[config.mk]
export PLATFORM = ihp-sg13g2
export DESIGN_NAME = lifo_stream_reverser
export DESIGN_NICKNAME = d
export VERILOG_FILES = /design/src/rtl/lifo_rev_pkg.sv /design/src/rtl/lifo_stream_reverser_buf.sv /design/src/rtl/lifo_stream_reverser.sv
export SDC_FILE = /design/constraint.sdc
export NUM_CORES = 1
export LEC_CHECK = 0
export BUFFER_PORTS_ARGS = -buffer_cell sg13g2_buf_4
export CORE_MARGIN = 24
export CORE_UTILIZATION = 58
export DETAILED_ROUTE_END_ITERATION = 8
export PLACE_DENSITY = 0.82
export SLEW_MARGIN = 30
export SYNTH_ARGS = -nofsm -noshare
export SYNTH_HDL_FRONTEND = slang
export SYNTH_SLANG_ARGS = --single-unit
export TNS_END_PERCENT = 100
[constraint.sdc]
create_clock -name clock -period 1.8 [get_ports clock]
set_clock_uncertainty 0.15 [all_clocks]
set_input_delay 0.09 -clock clock [delete_from_list [all_inputs] [get_ports clock]]
set_output_delay 0.09 -clock clock [all_outputs]
set_load 0.01 [all_outputs]
[src/rtl/lifo_rev_pkg.sv]
// -----------------------------------------------------------------------------
// lifo_rev_pkg
// Shared definitions for the LIFO stream reverser:
//   - default data width, LIFO depth and LIFO read latency
//   - controller state encoding (FILL / DRAIN)
//   - CNT_W(): width of a counter that must hold the values 0..n
// -----------------------------------------------------------------------------
package lifo_rev_pkg;

  localparam int DEF_W      = 8;
  localparam int DEF_DEPTH  = 8;
  localparam int DEF_RD_LAT = 2;

  typedef enum logic [0:0] {
    ST_FILL  = 1'b0,
    ST_DRAIN = 1'b1
  } state_e;

  // Width needed to represent every value 0..n inclusive.
  function automatic int CNT_W(input int n);
    if (n < 1) begin
      return 1;
    end else begin
      return $clog2(n + 1);
    end
  endfunction

endpackage

[src/rtl/lifo_stream_reverser_buf.sv]
// -----------------------------------------------------------------------------
// rev_out_buf
// Small synchronous FIFO that holds popped LIFO words ({last, data}) until the
// downstream consumer takes them. Contents and pointers are plain registers, so
// the head entry stays stable while the consumer stalls.
// Ports:
//   clock, reset  rising-edge clock, synchronous active-high reset
//   flush         drop all entries (synchronous)
//   wr_en/wr_data push one {last, data} entry (ignored when full)
//   rd_en         pop the head entry (ignored when empty)
//   rd_data       head entry
//   valid         buffer not empty
//   occ           number of stored entries
// -----------------------------------------------------------------------------
module rev_out_buf
  import lifo_rev_pkg::*;
#(
  parameter int W       = DEF_W,
  parameter int ENTRIES = DEF_RD_LAT + 1
) (
  input  logic                       clock,
  input  logic                       reset,
  input  logic                       flush,
  input  logic                       wr_en,
  input  logic [W:0]                 wr_data,
  input  logic                       rd_en,
  output logic [W:0]                 rd_data,
  output logic                       valid,
  output logic [CNT_W(ENTRIES)-1:0]  occ
);

  localparam int PW = (ENTRIES > 1) ? $clog2(ENTRIES) : 1;
  localparam int OW = CNT_W(ENTRIES);

  logic [W:0]    mem_q [ENTRIES];
  logic [PW-1:0] wr_ptr_q;
  logic [PW-1:0] rd_ptr_q;
  logic [OW-1:0] occ_q;
  logic          do_wr_s;
  logic          do_rd_s;

  // Pointers wrap explicitly because ENTRIES need not be a power of two.
  function automatic logic [PW-1:0] ptr_inc(input logic [PW-1:0] p);
    if (p == PW'(ENTRIES - 1)) begin
      return '0;
    end else begin
      return p + PW'(1);
    end
  endfunction

  assign do_wr_s = wr_en && (occ_q != OW'(ENTRIES));
  assign do_rd_s = rd_en && (occ_q != '0);

  // Pointer and occupancy bookkeeping.
  always_ff @(posedge clock) begin
    if (reset || flush) begin
      wr_ptr_q <= '0;
      rd_ptr_q <= '0;
      occ_q    <= '0;
    end else begin
      if (do_wr_s) begin
        wr_ptr_q <= ptr_inc(wr_ptr_q);
      end
      if (do_rd_s) begin
        rd_ptr_q <= ptr_inc(rd_ptr_q);
      end
      occ_q <= occ_q + OW'(do_wr_s) - OW'(do_rd_s);
    end
  end

  // Storage array; cleared on reset so out_last never shows stale data.
  always_ff @(posedge clock) begin
    if (reset) begin
      for (int i = 0; i < ENTRIES; i++) begin
        mem_q[i] <= '0;
      end
    end else if (do_wr_s && !flush) begin
      mem_q[wr_ptr_q] <= wr_data;
    end
  end

  assign rd_data = mem_q[rd_ptr_q];
  assign valid   = (occ_q != '0);
  assign occ     = occ_q;

endmodule

[src/rtl/lifo_stream_reverser.sv]
// -----------------------------------------------------------------------------
// lifo_stream_reverser
// Master side of a LIFO: FILL pushes one upstream frame into the LIFO, DRAIN
// pops it back out so the frame leaves in reverse order.
// Ports:
//   clock, reset              rising-edge clock, synchronous active-high reset
//   in_valid/in_ready/in_data/in_last      upstream valid/ready stream
//   out_valid/out_ready/out_data/out_last  downstream reversed stream
//   lifo_wn/lifo_rn/lifo_datain            push/pop strobes and push data
//   lifo_dataout/lifo_full/lifo_empty      LIFO pop data (RD_LAT after rn), flags
//   err_split   1-cycle pulse: frame longer than DEPTH was cut into two frames
//   err_under   1-cycle pulse: LIFO ran empty while words were still expected
// -----------------------------------------------------------------------------
module lifo_stream_reverser
  import lifo_rev_pkg::*;
#(
  parameter int W      = DEF_W,
  parameter int DEPTH  = DEF_DEPTH,
  parameter int RD_LAT = DEF_RD_LAT
) (
  input  logic         clock,
  input  logic         reset,
  input  logic         in_valid,
  output logic         in_ready,
  input  logic [W-1:0] in_data,
  input  logic         in_last,
  output logic         out_valid,
  input  logic         out_ready,
  output logic [W-1:0] out_data,
  output logic         out_last,
  output logic         lifo_wn,
  output logic         lifo_rn,
  output logic [W-1:0] lifo_datain,
  input  logic [W-1:0] lifo_dataout,
  input  logic         lifo_full,
  input  logic         lifo_empty,
  output logic         err_split,
  output logic         err_under
);

  localparam int CW = CNT_W(DEPTH);
  localparam int BD = RD_LAT + 1;     // output buffer entries
  localparam int OW = CNT_W(BD);
  localparam logic [CW-1:0] DEPTH_C = CW'(DEPTH);
  localparam logic [OW:0]   BD_C    = (OW + 1)'(BD);

  state_e              state_q, state_d;
  logic [CW-1:0]       cnt_q, cnt_d, rem_q, rem_d, cnt_inc_s;
  logic [RD_LAT-1:0]   pipe_vld_q, pipe_vld_d, pipe_last_q, pipe_last_d;
  logic [OW-1:0]       inflight_q, inflight_d;
  logic                err_split_q, err_split_d, err_under_q, err_under_d;
  logic                accept_s, pop_s, want_issue_s, issue_s, under_s;
  logic                capture_s, frame_done_s;
  logic [OW:0]         credit_s;
  logic [W:0]          buf_rd_s;
  logic                buf_vld_s;
  logic [OW-1:0]       buf_occ_s;

  assign in_ready  = !reset && (state_q == ST_FILL) && !lifo_full && (cnt_q < DEPTH_C);
  assign accept_s  = in_valid && in_ready;
  assign cnt_inc_s = cnt_q + CW'(1);

  assign pop_s        = buf_vld_s && out_ready;
  assign frame_done_s = pop_s && buf_rd_s[W];

  // Words in flight plus buffered words, less the one leaving this cycle, must
  // stay below the buffer size; counting the same-cycle pop keeps full rate.
  assign credit_s     = {1'b0, inflight_q} + {1'b0, buf_occ_s} - {{OW{1'b0}}, pop_s};
  assign want_issue_s = !reset && (state_q == ST_DRAIN) && (rem_q != '0) && (credit_s < BD_C);
  assign issue_s      = want_issue_s && !lifo_empty;
  assign under_s      = want_issue_s && lifo_empty;
  assign capture_s    = pipe_vld_q[RD_LAT-1];

  assign lifo_wn     = accept_s;
  assign lifo_rn     = issue_s;
  assign lifo_datain = in_data;

  // Next-state logic: FSM, counters, read-latency tag pipe and credit count.
  always_comb begin
    state_d     = state_q;
    cnt_d       = cnt_q;
    rem_d       = rem_q;
    err_split_d = 1'b0;
    err_under_d = 1'b0;
    pipe_vld_d  = pipe_vld_q;
    pipe_last_d = pipe_last_q;
    for (int i = RD_LAT - 1; i > 0; i--) begin
      pipe_vld_d[i]  = pipe_vld_q[i-1];
      pipe_last_d[i] = pipe_last_q[i-1];
    end
    pipe_vld_d[0]  = issue_s;
    pipe_last_d[0] = (rem_q == CW'(1));
    inflight_d     = inflight_q + OW'(issue_s) - OW'(capture_s);

    case (state_q)
      ST_FILL: begin
        if (accept_s) begin
          cnt_d = cnt_inc_s;
          if (in_last || (cnt_inc_s == DEPTH_C)) begin
            state_d     = ST_DRAIN;
            rem_d       = cnt_inc_s;
            err_split_d = !in_last;
          end else begin
            state_d = ST_FILL;
          end
        end else begin
          cnt_d = cnt_q;
        end
      end
      ST_DRAIN: begin
        if (under_s) begin
          state_d     = ST_FILL;
          cnt_d       = '0;
          rem_d       = '0;
          err_under_d = 1'b1;
          pipe_vld_d  = '0;
          inflight_d  = '0;
        end else if (frame_done_s) begin
          state_d = ST_FILL;
          cnt_d   = '0;
        end else if (issue_s) begin
          rem_d = rem_q - CW'(1);
        end else begin
          rem_d = rem_q;
        end
      end
      default: begin
        state_d = ST_FILL;
        cnt_d   = '0;
        rem_d   = '0;
      end
    endcase
  end

  // State registers.
  always_ff @(posedge clock) begin
    if (reset) begin
      state_q     <= ST_FILL;
      cnt_q       <= '0;
      rem_q       <= '0;
      pipe_vld_q  <= '0;
      pipe_last_q <= '0;
      inflight_q  <= '0;
      err_split_q <= 1'b0;
      err_under_q <= 1'b0;
    end else begin
      state_q     <= state_d;
      cnt_q       <= cnt_d;
      rem_q       <= rem_d;
      pipe_vld_q  <= pipe_vld_d;
      pipe_last_q <= pipe_last_d;
      inflight_q  <= inflight_d;
      err_split_q <= err_split_d;
      err_under_q <= err_under_d;
    end
  end

  rev_out_buf #(
    .W       (W),
    .ENTRIES (BD)
  ) u_buf (
    .clock   (clock),
    .reset   (reset),
    .flush   (under_s),
    .wr_en   (capture_s),
    .wr_data ({pipe_last_q[RD_LAT-1], lifo_dataout}),
    .rd_en   (pop_s),
    .rd_data (buf_rd_s),
    .valid   (buf_vld_s),
    .occ     (buf_occ_s)
  );

  assign out_valid = buf_vld_s;
  assign out_data  = buf_rd_s[W-1:0];
  assign out_last  = buf_vld_s && buf_rd_s[W];
  assign err_split = err_split_q;
  assign err_under = err_under_q;

endmodule

[ihp-sg13g2_excerpts/config.mk]
# From ihp-sg13g2/config.mk (excerpt)
# The design's config.mk overrides what is set with ?=.
export DONT_USE_CELLS += \
sg13g2_lgcp_1 \
sg13g2_sighold \
sg13g2_slgcp_1 \
sg13g2_dfrbp_2
export CORE_MARGIN ?= 17.5
export PLACE_DENSITY ?= 0.65
export MIN_ROUTING_LAYER    ?= Metal2
export MAX_ROUTING_LAYER    ?= Metal5
[ihp-sg13g2_excerpts/tech.lef]
# From ihp-sg13g2/lef/sg13g2_tech.lef (excerpt)
LAYER Metal2
  TYPE ROUTING ;
  DIRECTION VERTICAL ;
  PITCH 0.48 ;
  WIDTH 0.20 ;
END Metal2
LAYER Metal3
  TYPE ROUTING ;
  DIRECTION HORIZONTAL ;
  PITCH 0.42 ;
  WIDTH 0.20 ;
END Metal3
LAYER Metal4
  TYPE ROUTING ;
  DIRECTION VERTICAL ;
  PITCH 0.48 ;
  WIDTH 0.20 ;
END Metal4
LAYER Metal5
  TYPE ROUTING ;
  DIRECTION HORIZONTAL ;
  PITCH 0.42 ;
  WIDTH 0.20 ;
END Metal5
# From ihp-sg13g2/lef/sg13g2_stdcell.lef (excerpt)
SITE CoreSite
  CLASS CORE ;
  SIZE 0.48 BY 3.78 ;
END CoreSite
[ihp-sg13g2_excerpts/setRC.tcl]
# From ihp-sg13g2/setRC.tcl (excerpt)
# Resistance in kohm and capacitance in pF, per um of wire. Final timing uses extracted values instead.
set_layer_rc -layer Metal2 -resistance 2.53519E-03 -capacitance 1.69121E-04
set_layer_rc -layer Metal3 -resistance 1.54329E-03 -capacitance 1.82832E-04
set_layer_rc -layer Metal4 -resistance 6.31424E-04 -capacitance 1.66454E-04
set_layer_rc -layer Metal5 -resistance 6.84051E-04 -capacitance 8.57431E-05
set_wire_rc -signal -resistance 2.07259E-03 -capacitance 1.73072E-04
set_wire_rc -clock -resistance 2.48603E-03 -capacitance 1.44812E-04
[ihp-sg13g2_excerpts/cells.lib]
/* Parts of the Liberty data used for synthesis and timing (excerpt, values as in the source). It
   holds, for a selection of cell families, the type with the most instances after synthesis of the
   first run. It also covers part of the worst setup path after synthesis of the first run. Delay
   tables are given for some arcs of that path. Where several tables fit an arc's edges, the slowest
   sets its delay; tables that set no delay on this path are left out. Everything else is left out.
   */
/* ihp-sg13g2/lib/sg13g2_stdcell_typ_1p20V_25C.lib */
library (sg13g2_stdcell_typ_1p20V_25C) {
  delay_model : table_lookup;
  capacitive_load_unit (1,pf);
  leakage_power_unit : "1pW";
  time_unit : "1ns";
  voltage_unit : "1V";
  nom_temperature : 25;
  nom_voltage : 1.2;
  operating_conditions (sg13g2_stdcell_typ_1p20V_25C) {
    process : 1;
    temperature : 25;
    voltage : 1.2;
  }
  lu_table_template (TIMING_DELAY_7x7ds1) {
    variable_1 : input_net_transition;
    variable_2 : total_output_net_capacitance;
  }
  cell (sg13g2_and3_2) {
    area : 12.7008;
    pin (X) {
      direction : "output";
      function : "(A*B*C)";
      timing () {
        related_pin : "C";
        timing_sense : positive_unate;
        timing_type : combinational;
        cell_fall (TIMING_DELAY_7x7ds1) {
          index_1 ("0.0186, 0.0966, 0.174, 0.3294, 0.6408, 1.263, 2.5074");
          index_2 ("0.001, 0.0468, 0.078, 0.1296, 0.216, 0.36, 0.6");
          values ( \
            "0.0819688, 0.148998, 0.184927, 0.243064, 0.339469, 0.499753, 0.766533", \
            "0.122864, 0.19063, 0.226637, 0.284784, 0.381292, 0.541547, 0.808265", \
            "0.15307, 0.222733, 0.258793, 0.317015, 0.413461, 0.573783, 0.840788", \
            "0.198512, 0.272088, 0.308413, 0.366562, 0.463003, 0.623016, 0.889708", \
            "0.263073, 0.345346, 0.38269, 0.440549, 0.536703, 0.696768, 0.96304", \
            "0.345412, 0.442281, 0.481184, 0.540064, 0.636602, 0.796243, 1.06186", \
            "0.447722, 0.565987, 0.609062, 0.670571, 0.765826, 0.92591, 1.19032" \
          );
        }
      }
    }
    pin (A) {
      direction : "input";
      capacitance : 0.00255446;
      rise_capacitance : 0.00255073;
      fall_capacitance : 0.00255819;
    }
    pin (B) {
      direction : "input";
      capacitance : 0.00252396;
      rise_capacitance : 0.00257083;
      fall_capacitance : 0.00247709;
    }
    pin (C) {
      direction : "input";
      capacitance : 0.00252784;
      rise_capacitance : 0.00258596;
      fall_capacitance : 0.00246972;
    }
  }
  cell (sg13g2_dfrbpq_1) {
    area : 48.9888;
    cell_leakage_power : 510.516;
    pin (Q) {
      direction : "output";
      function : "IQ";
    }
    pin (CLK) {
      direction : "input";
      capacitance : 0.00276968;
      rise_capacitance : 0.00296935;
      fall_capacitance : 0.00253673;
    }
    pin (D) {
      direction : "input";
      capacitance : 0.00141962;
      rise_capacitance : 0.00140953;
      fall_capacitance : 0.00142972;
    }
    pin (RESET_B) {
      direction : "input";
      capacitance : 0.00508666;
      rise_capacitance : 0.00509659;
      fall_capacitance : 0.00507838;
    }
    ff (IQ,IQN) {
      clear : "RESET_B'";
      clocked_on : "CLK";
      next_state : "D";
    }
  }
  cell (sg13g2_mux2_1) {
    area : 18.144;
    cell_leakage_power : 246.339;
    pin (X) {
      direction : "output";
      function : "(!S*A0)+(S*A1)";
      timing () {
        related_pin : "S";
        timing_sense : negative_unate;
        timing_type : combinational;
        when : "(A0 * !A1)";
        cell_fall (TIMING_DELAY_7x7ds1) {
          index_1 ("0.0186, 0.0966, 0.174, 0.3294, 0.6408, 1.263, 2.5074");
          index_2 ("0.001, 0.0234, 0.039, 0.0648, 0.108, 0.18, 0.3");
          values ( \
            "0.138607, 0.204684, 0.240811, 0.299048, 0.395457, 0.555442, 0.821987", \
            "0.171992, 0.237997, 0.274246, 0.332492, 0.428918, 0.58914, 0.855724", \
            "0.193266, 0.259153, 0.295551, 0.353757, 0.450214, 0.610351, 0.876965", \
            "0.223782, 0.289763, 0.326061, 0.384371, 0.480781, 0.640974, 0.90745", \
            "0.268417, 0.334422, 0.370815, 0.429111, 0.525507, 0.685743, 0.952196", \
            "0.330238, 0.396961, 0.433315, 0.491585, 0.588106, 0.748273, 1.01484", \
            "0.412935, 0.481315, 0.517845, 0.576458, 0.672935, 0.833431, 1.0999" \
          );
        }
      }
    }
    pin (A0) {
      direction : "input";
      capacitance : 0.00278055;
      rise_capacitance : 0.00282301;
      fall_capacitance : 0.00273808;
    }
    pin (A1) {
      direction : "input";
      capacitance : 0.00288461;
      rise_capacitance : 0.0029269;
      fall_capacitance : 0.00284232;
    }
    pin (S) {
      direction : "input";
      capacitance : 0.00505031;
      rise_capacitance : 0.00509659;
      fall_capacitance : 0.00500403;
    }
  }
  cell (sg13g2_nor2b_1) {
    area : 9.072;
    cell_leakage_power : 130.258;
    pin (Y) {
      direction : "output";
      function : "!(A+!B_N)";
    }
    pin (A) {
      direction : "input";
      capacitance : 0.00292348;
      rise_capacitance : 0.00299738;
      fall_capacitance : 0.00284958;
    }
    pin (B_N) {
      direction : "input";
      capacitance : 0.00226593;
      rise_capacitance : 0.00229613;
      fall_capacitance : 0.00223574;
    }
  }
}
Cells and area after synthesis of the first run, for the excerpt's cell types
Cells by type
  dfrbpq_1: number 61, area 2988.3 um^2
  mux2_1: number 43, area 780.2 um^2
  nor2b_1: number 34, area 308.4 um^2
  and3_2: number 1, area 12.7 um^2
  other types (29): number 163, area 1796.2 um^2
  total: number 302, area 5885.9 um^2

Worst setup path after synthesis of the first run, arc by arc
No wires, ideal clock.
Launch
  kind: flip-flop to flip-flop
  clock arrival at the launching flip-flop: 0.0000 ns
Arcs
  dfrbpq_1: timing arc CLK to Q, transitions rise to rise, input transition 0.0000 ns, fanout 1, output load 0.0087 pF, arc delay 0.1698 ns, output arrival 0.1698 ns
  buf_8: timing arc A to X, transitions rise to rise, input transition 0.0467 ns, fanout 10, output load 0.0307 pF, arc delay 0.0812 ns, output arrival 0.2510 ns
  nor2b_1: timing arc B_N to Y, transitions rise to rise, input transition 0.0299 ns, fanout 2, output load 0.0052 pF, arc delay 0.1012 ns, output arrival 0.3522 ns
  mux2_1: timing arc A0 to X, transitions rise to rise, input transition 0.0623 ns, fanout 2, output load 0.0062 pF, arc delay 0.1135 ns, output arrival 0.4657 ns
  a221oi_1: timing arc B2 to Y, transitions rise to fall, input transition 0.0449 ns, fanout 3, output load 0.0074 pF, arc delay 0.0878 ns, output arrival 0.5535 ns
  and3_2: timing arc C to X, transitions fall to fall, input transition 0.0998 ns, fanout 4, output load 0.0095 pF, arc delay 0.1368 ns, output arrival 0.6903 ns
  or2_2: timing arc B to X, transitions fall to fall, input transition 0.0334 ns, fanout 3, output load 0.0171 pF, arc delay 0.1484 ns, output arrival 0.8387 ns
  nor4_2: timing arc C to Y, transitions fall to rise, input transition 0.0542 ns, fanout 1, output load 0.0039 pF, arc delay 0.1195 ns, output arrival 0.9582 ns
  buf_4: timing arc A to X, transitions rise to rise, input transition 0.1092 ns, fanout 9, output load 0.0459 pF, arc delay 0.1548 ns, output arrival 1.1130 ns
  mux2_1: timing arc S to X, transitions rise to fall, input transition 0.0643 ns, fanout 1, output load 0.0014 pF, arc delay 0.1594 ns, output arrival 1.2724 ns
At the end point
  data arrival time: 1.2724 ns
  required time: 1.5282 ns
  path slack: 0.2558 ns

==> results of run 1 <==
[critical path, delay by kind of cell (launching register included)]
family          cells  cell delay, ns
compound gates      2            0.25
buf+inv             1            0.16
flops               1            0.24
mux                 1            0.17
simple gates        4            0.59
[cells in the mapped netlist]
| cell | instances | area (um2) |
|---|---|---|
| sg13g2_or4_1 | 1 | 14.5 |
| sg13g2_nand4_1 | 2 | 21.8 |
| sg13g2_buf_2 | 4 | 36.3 |
| sg13g2_nor2_1 | 16 | 116 |
| sg13g2_nand3b_1 | 6 | 76.2 |
| sg13g2_buf_1 | 15 | 109 |
| sg13g2_or2_1 | 3 | 27.2 |
| sg13g2_a22oi_1 | 1 | 10.8 |
| sg13g2_nand2b_1 | 3 | 27.2 |
| sg13g2_nand2_1 | 16 | 116 |
| sg13g2_xor2_1 | 1 | 14.5 |
| sg13g2_mux2_1 | 43 | 780 |
| sg13g2_nand3_1 | 3 | 27.2 |
| sg13g2_buf_8 | 5 | 118 |
| sg13g2_buf_4 | 3 | 43.5 |
| sg13g2_mux4_1 | 9 | 343 |
| sg13g2_inv_1 | 16 | 87.1 |
| sg13g2_o21ai_1 | 17 | 154 |
| sg13g2_nor2b_1 | 34 | 308 |
| sg13g2_a221oi_1 | 3 | 43.5 |
| sg13g2_nor3_1 | 5 | 45.4 |
| sg13g2_or2_2 | 1 | 10.9 |
| sg13g2_dfrbpq_1 | 61 | 2990 |
| sg13g2_and3_1 | 2 | 25.4 |
| sg13g2_nor2b_2 | 1 | 12.7 |
| sg13g2_and3_2 | 1 | 12.7 |
| sg13g2_nor4_1 | 2 | 21.8 |
| sg13g2_nor4_2 | 1 | 21.8 |
| sg13g2_xnor2_1 | 5 | 72.6 |
| sg13g2_and2_1 | 5 | 45.4 |
| sg13g2_a21oi_1 | 15 | 136 |
| sg13g2_tiehi | 1 | 7.26 |
| sg13g2_nor2_2 | 1 | 10.9 |
[registers in the layout, summed over array words and instances (netlist names), named ones only]
register        count
pipe_vld_q          2
cnt_q               4
state_q             1
pipe_last_q         2
u_buf.wr_ptr_q      2
u_buf.rd_ptr_q      2
u_buf.occ           2
err_split           1
err_under           1
inflight_q          2
rem_q               4
u_buf.mem_q        36
[cells in the final DEF (no fill, tap or decap), drive strengths merged, types with 4 or more instances in the layout]
cell type and count:
mux4 9, o21ai 17, dlygate4sd3 13, dfrbpq 61, nand3b 6, buf 75, xnor2 5, or2 4
nor2 17, nand2 16, inv 19, tiehi 61, mux2 43, nor3 5, nor2b 35, a21oi 15
and2 5
[through the flow]
step                std cells  hold slack [ns]  setup slack, ns  area [um2]  util (%)
floorplan                 362         -0.00415            0.256        6320         -
CTS                       420           0.0130          0.00520        7250      76.4
global placement          387           0.0301           0.0698        6630      69.9
global route              426           0.0213         -0.00227        7320      77.2
detailed placement        387           0.0301           0.0211        6630      69.9
finish                    426           0.0156            0.115        7320      77.2
[what timing repair did]
action	in CTS	in global routing
resized for setup	0	9
endpoints found under the hold margin	44	0
setup endpoints to repair	0	26
hold buffers	13	0
setup buffers	0	6
[where the power goes]
group | internal (mW) | total, mW | switching [mW]
Combinational | 0.0492 | 0.102 | 0.0524
Sequential | 1.85 | 1.86 | 0.00777
Clock | 0.673 | 1.05 | 0.374
[metal layers]
layer / global-route usage [%] / vias up / wire length, um
Metal1: - / 1274 / -
Metal2: 16.8 / 1073 / 4960
Metal3: 9.28 / 72 / 3900
Metal4: 0.125 / 0 / 432
Metal5: 0 / - / 0
[how the worst min path moves through the flow]
stage | from | to | slack (ns) | cells after the start
after floorplan | in_last | err_split$_SDFF_PP0_ | -0.004 | 1
after global placement | in_data[1] | lifo_datain[1] | 0.03 | 0
after detailed placement | in_data[1] | lifo_datain[1] | 0.03 | 0
after CTS | lifo_full | cnt_q[0]$_SDFFE_PP0P_ | 0.01 | 5
after global routing | lifo_full | cnt_q[3]$_SDFFE_PP0P_ | 0.02 | 5
final | lifo_full | cnt_q[0]$_SDFFE_PP0P_ | 0.02 | 5
[cell type report]
class	count	area [um2]	area share [%]
inverters	16	87.1	1.19
repair buffers	71	878	12.0
clock buffers	17	392	5.36
flip-flops and latches	61	2990	40.9
multi-input cells	197	2510	34.3
clock inverters	3	16.3	0.223
tie cells	61	443	6.05
[cell families after synthesis]
family | Yosys count
xor gates and xnor gates | 6
other | 1
muxes | 52
DFF | 61
and+or+nand+nor | 103
buffers and inverters | 43
AOI/OAI and AO/OA | 36
==> impl_results.rst, run 1 <==
.. list-table::
   :header-rows: 1

   * - Metric
     - Value
   * - Status
     - finished with violations
   * - Failing checks
     - max-fanout violations
   * - Cell variety after synth
     - 33
   * - Max stage delay on crit path
     - 0.24 ns
   * - Detailed-placement wirelength estimate
     - 6.98 mm
   * - Clk sinks
     - 61
   * - Endpoint of the lowest-slack register-to-register path
     - u_buf.mem_q[2][1]$_SDFFCE_PN0P_
   * - Layout-stage area growth over the synthesis result
     - 24.3%
   * - Max-cap viol count
     - 0
   * - Vias in the first global route
     - 2504
   * - Floorplan die area
     - 22100 um2
   * - Vias per inst
     - 5.68
   * - Share of layout cells above drive strength 1
     - 14.8%
   * - Pins over their fanout limit
     - 1
   * - Initial Utilization
     - 62.1%
   * - Number of detailed-routing iterations run before antenna repair
     - 4
   * - Setup crit end kind
     - flip-flop
   * - Endpoints failing hold
     - 0
   * - Complex-gate fraction of the synthesized area
     - 5.86%
   * - Top achievable clock speed
     - 594 MHz
   * - Worst setup startpoint
     - u_buf.occ[0]$_SDFF_PP0_
   * - Total congestion overflow after global routing
     - 0
   * - Register bit count reported by yosys
     - 61
   * - Worst R2R Setup Slack
     - 0.12 ns
   * - Clock-pin transition on the worst setup and hold timing paths
     - 0.03 ns
   * - Xor/xnor share of the synthesized area
     - 1.48%
   * - Number of antenna violations at the first check in global routing
     - 0
   * - Launching point of the worst reg2reg path
     - u_buf.occ[0]$_SDFF_PP0_
   * - Slew margin rel.
     - 83.7%
   * - Number of remaining DRC errors
     - 0
   * - Number of port buffers
     - 29
   * - Power per cell area
     - 411 nW/um2
   * - Cell Area, Synth
     - 5890 um2
   * - Overall power consumption
     - 3.01 mW
   * - Count of pins over their slew limit
     - 0
   * - Initial DRC count
     - 242
   * - Largest net degree at the start of global routing
     - 17
   * - Setup violation total in the final timing report
     - 0
   * - Overall Global Routing Usage
     - 6.33%
   * - Worst Path Required
     - 1.86 ns
   * - Leakage power summed over all cells
     - 188 nW
   * - X dimension of the die
     - 149 um
   * - Post-synthesis average cell area
     - 19.5 um2
   * - Standard-cell row count
     - 25
   * - Worst Setup Path Type
     - flip-flop to flip-flop
   * - CTS H-tree lvls
     - 4
   * - Fill cell total of the finished layout
     - 372
   * - Endpoint arrival time on the critical path
     - 1.75 ns
   * - Drt total wl
     - 9.30 mm
   * - Slew of the pin with the lowest slew margin
     - 0.409 ns
   * - Source-to-sink clock delay at the later pin of the worst-skew pair
     - 0.33 ns
   * - Share of synthesized cell area in and, or, nand and nor gates
     - 16.0%
   * - Highest fanout seen on the critical path
     - 6
   * - Critical Path Sink
     - u_buf.mem_q[2][1]$_SDFFCE_PN0P_
   * - Count of nets after finishing
     - 448
   * - Number of standard cells after synthesis
     - 302
   * - Largest voltage drop on the vdd net
     - 4.33 mV
   * - Number of buffers added by the clock tree synthesis step
     - 17
   * - Ratio of final minimum period to clock period
     - 93.6%
   * - RD Place Congestion
     - 0.490
   * - Die height
     - 149 um
   * - Combinational family with the most area after synthesis
     - multiplexers
   * - Clock tree root driver cell
     - sg13g2_buf_4
   * - N_taps
     - 0
   * - Final worst path period need
     - 1.68 ns
   * - Number of warnings issued by yosys
     - 1
   * - Share of the yosys chip area belonging to registers
     - 50.8%
   * - Number of cell instances on the worst register-to-register path
     - 8
   * - Antenna diodes
     - 0
   * - DRT antenna net count
     - 0
   * - Vias
     - 2419
   * - Critical Path, Cell by Cell
     - nand2b_1 -> o21ai_1 -> a221oi_1 -> and3_2 -> or2_2 -> nor4_2 -> buf_2 -> mux2_1
   * - Startpoint types
     - flip-flop
   * - Slowest cell on the critical path
     - sg13g2_dfrbpq_1
   * - Portion of netlist area occupied by mux cells
     - 19.1%
   * - Global-route wire length before repair
     - 15.5 mm
   * - Clock tree from TritonCTS
     - built
   * - Clock Tree Buf Depth
     - 2
   * - Post-DR wirelength/cell
     - 21.8 um
   * - Final-layout setup total negative slack
     - 0 ns
   * - Top-Level Pins
     - 46
   * - Core Area
     - 9480 um2
   * - Hold Path Class
     - input port to flip-flop
(Power assumes the default switching activity.)
==> inputs of run 2 (changes only) <==
--- a/config.mk
+++ b/config.mk
@@ -9,6 +9,7 @@
 export CORE_MARGIN = 24
 export CORE_UTILIZATION = 58
 export DETAILED_ROUTE_END_ITERATION = 8
+export HOLD_SLACK_MARGIN = 0.05
 export PLACE_DENSITY = 0.82
 export SLEW_MARGIN = 30
 export SYNTH_ARGS = -nofsm -noshare
==> run 2 against run 1 <==
Compared with the run above:
- the run still ends with max-fanout violations unresolved
- cell count increased by 2.6%
- non-clock buffer count increased by 11
- first-iteration DRC count decreased by 11%
- maximum frequency decreased by 0.67%
- global-route usage increased by 0.33 points
- combinational power increased by 17%
- cell area increased by 2.5%
- routed wire length increased by 6.5%
- die area unchanged
- critical path depth unchanged
- sequential share of layout area decreased by 0.98 points
==> impl_results.rst, run 2 (synthesis gave the netlist of run 1 again) <==
.. list-table::
   :header-rows: 1

   * - Metric
     - Value
   * - Net switching fraction of the power
     - 14.6% (was 14.4%)
   * - Global-route wire length before repair
     - 16.2 mm (was 15.5 mm)
   * - Metal2 track demand over resource in global routing
     - 17.5% (was 16.8%)
   * - Post-DR wirelength/cell
     - 22.7 um (was 21.8 um)
   * - Largest voltage drop on the vdd net
     - 4.53 mV (was 4.33 mV)
   * - Detailed-placement wirelength estimate
     - 6.98 mm (unchanged)
   * - Largest net degree at the start of global routing
     - 17 (unchanged)
   * - Core Area
     - 9480 um2 (unchanged)
   * - Fraction of Metal3 tracks used by global routing
     - 9.88% (was 9.28%)
   * - Hold Path Class
     - input port to flip-flop (unchanged)
   * - CTS H-tree lvls
     - 4 (unchanged)
   * - X dimension of the die
     - 149 um (unchanged)
   * - Count of pins over their slew limit
     - 0 (unchanged)
   * - Clock Tree Buf Depth
     - 2 (unchanged)
   * - Drt total wl
     - 9.90 mm (was 9.30 mm)
   * - Ratio of final minimum period to clock period
     - 94.2% (was 93.6%)
   * - Max-cap viol count
     - 0 (unchanged)
   * - Leakage power summed over all cells
     - 181 nW (was 188 nW)
   * - Combinational Power Share
     - 3.9% (was 3.4%)
   * - Number of port buffers
     - 29 (unchanged)
   * - Worst Setup Path Type
     - flip-flop to flip-flop (unchanged)
   * - Metal3 wire length
     - 4.22 mm (was 3.90 mm)
   * - Metal4 Track Usage GR
     - 0.125% (unchanged)
   * - Setup violation total in the final timing report
     - 0 (unchanged)
   * - Vias per inst
     - 5.54 (was 5.68)
   * - Slowest cell on the critical path
     - sg13g2_dfrbpq_1 (unchanged)
   * - Top achievable clock speed
     - 590 MHz (was 594 MHz)
   * - Initial DRC count
     - 216 (was 242)
   * - Top-Level Pins
     - 46 (unchanged)
   * - Die height
     - 149 um (unchanged)
   * - Setup crit end kind
     - flip-flop (unchanged)
   * - Layer carrying the most global-route usage
     - Metal2 (unchanged)
   * - Standard-cell row count
     - 25 (unchanged)
   * - Max stage delay on crit path
     - 0.24 ns (about the same)
   * - RD Place Congestion
     - 0.490 (unchanged)
   * - Number of detailed-routing iterations run before antenna repair
     - 4 (unchanged)
   * - Share of layout cells above drive strength 1
     - 14.4% (was 14.8%)
   * - Floorplan die area
     - 22100 um2 (unchanged)
   * - Clk sinks
     - 61 (unchanged)
   * - Failing checks
     - max-fanout violations (unchanged)
   * - Total congestion overflow after global routing
     - 0 (unchanged)
   * - Worst Path Required
     - 1.86 ns (about the same)
   * - Clock tree root driver cell
     - sg13g2_buf_4 (unchanged)
   * - Leading cell type in the layout, fill and taps excluded
     - sg13g2_tiehi (unchanged)
   * - Number of antenna violations at the first check in global routing
     - 0 (unchanged)
   * - Endpoint arrival time on the critical path
     - 1.76 ns (was 1.75 ns)
   * - Final-layout setup total negative slack
     - 0 ns (unchanged)
   * - Power share of the sequential group
     - 61.5% (was 61.8%)
   * - Highest fanout seen on the critical path
     - 6 (unchanged)
   * - Slew of the pin with the lowest slew margin
     - 0.409 ns (about the same)
   * - Power dissipated by switching net loads
     - 441 uW (was 434 uW)
   * - Layout-stage area growth over the synthesis result
     - 27.4% (was 24.3%)
   * - Clock-pin transition on the worst setup and hold timing paths
     - 0.03 ns (about the same)
   * - Tightest hold margin
     - 0.0609 ns (was 0.0156 ns)
   * - Slew margin rel.
     - 83.7% (about the same)
   * - Status
     - finished with violations (unchanged)
   * - Flip-flop count of the largest register after layout
     - 36 (unchanged)
   * - Antenna diodes
     - 0 (unchanged)
   * - Overall Global Routing Usage
     - 6.66% (was 6.33%)
   * - Final worst path period need
     - 1.70 ns (was 1.68 ns)
   * - Largest Register
     - u_buf.mem_q (unchanged)
   * - Top Registers
     - u_buf.mem_q: 36 flops, cnt_q: 4 flops, rem_q: 4 flops (unchanged)
   * - Number of buffers added by the clock tree synthesis step
     - 17 (unchanged)
   * - Fill cell total of the finished layout
     - 359 (was 372)
   * - Vias
     - 2423 (was 2419)
   * - Internal Dissipation
     - 2.59 mW (was 2.57 mW)
   * - Metal2 Routed Length
     - 5.32 mm (was 4.96 mm)
   * - Pins over their fanout limit
     - 1 (unchanged)
   * - Commonest cells after routing, fill and taps aside
     - 61 x sg13g2_tiehi, 59 x sg13g2_dfrbpq_1, 43 x sg13g2_mux2_1 (unchanged)
   * - Clock tree from TritonCTS
     - built (unchanged)
   * - Power per cell area
     - 404 nW/um2 (was 411 nW/um2)
   * - Critical Path, Cell by Cell
     - nand2b_1 -> o21ai_1 -> a221oi_1 -> and3_2 -> or2_2 -> nor4_2 -> buf_2 -> mux2_1 (unchanged)
   * - Share of total power in the clock network
     - 34.6% (was 34.8%)
   * - Source-to-sink clock delay at the later pin of the worst-skew pair
     - 0.33 ns (about the same)
   * - Vias in the first global route
     - 2558 (was 2504)
   * - Startpoint types
     - flip-flop (unchanged)
   * - Number of remaining DRC errors
     - 0 (unchanged)
   * - N_taps
     - 0 (unchanged)
   * - Count of nets after finishing
     - 459 (was 448)
   * - Amount of wire on Metal4 after detailed routing
     - 358 um (was 432 um)
   * - DRT antenna net count
     - 0 (unchanged)
   * - Initial Utilization
     - 62.1% (unchanged)
   * - Endpoints failing hold
     - 0 (unchanged)
==> run 2: path summary, 6_finish.rpt <==
check                           start                               to  slack (ns)  cells past startpoint
max           u_buf.occ[0]$_SDFF_PP0_  u_buf.mem_q[2][1]$_SDFFCE_PN0P_        0.10                      8
min                         lifo_full               state_q$_SDFF_PP0_        0.06                      5
min reg2reg  pipe_vld_q[0]$_SDFF_PP0_         pipe_vld_q[1]$_SDFF_PP0_        0.10                      2
max reg2reg   u_buf.occ[0]$_SDFF_PP0_  u_buf.mem_q[2][1]$_SDFFCE_PN0P_        0.10                      8
==> run 2: layout make-up <==
type	instances	area, um2	share of cell area, %
flip-flops and latches	61	2990	39.9
multi-input cells	197	2510	33.5
repair buffers	82	1060	14.1
tie cells	61	443	5.91
clock buffers	17	392	5.23
inverters	16	87.1	1.16
clock inverters	3	16.3	0.218
==> run 2: power groups by stage <==
stage	sequential (mW)	combinational [mW]	clock (mW)
after CTS	1.86	0.116	1.06
after global placement	1.88	0.0804	0
after detailed placement	1.88	0.0819	0
after floorplan	1.87	0.0585	0
final	1.86	0.119	1.05
after global routing	1.86	0.131	1.13
==> run 2: through the flow <==
step                utilization (%)  setup slack (ns)  std cells  power (mW)  cell area, um2
floorplan                         -             0.256        362        1.93            6320
global placement               69.9            0.0698        387        1.96            6630
CTS                            78.3           0.00565        431        3.04            7430
global route                   79.1           -0.0150        437        3.12            7500
detailed placement             69.9            0.0211        387        1.96            6630
finish                         79.1             0.104        437        3.03            7500
==> run 2: critical path, delay by kind of cell, from the launching register on <==
family / cells / cell delay, ns
buf+inv: 1 / 0.16
flops: 1 / 0.24
mux: 1 / 0.17
compound gates: 2 / 0.25
simple gates: 4 / 0.59
==> run 2: what timing repair did <==
action	4_1_cts	5_1_grt
hold endpoints to repair	57	0
hold buffers	24	0
resized for setup	0	9
endpoints found under the setup margin	0	26
setup buffers	0	6
==> run 2: metal layers <==
metal   up-vias  part of all wire [%]
Metal4        0                   3.6
Metal1     1297                     -
Metal2     1066                    54
Metal3       60                    43
Metal5        -                     0
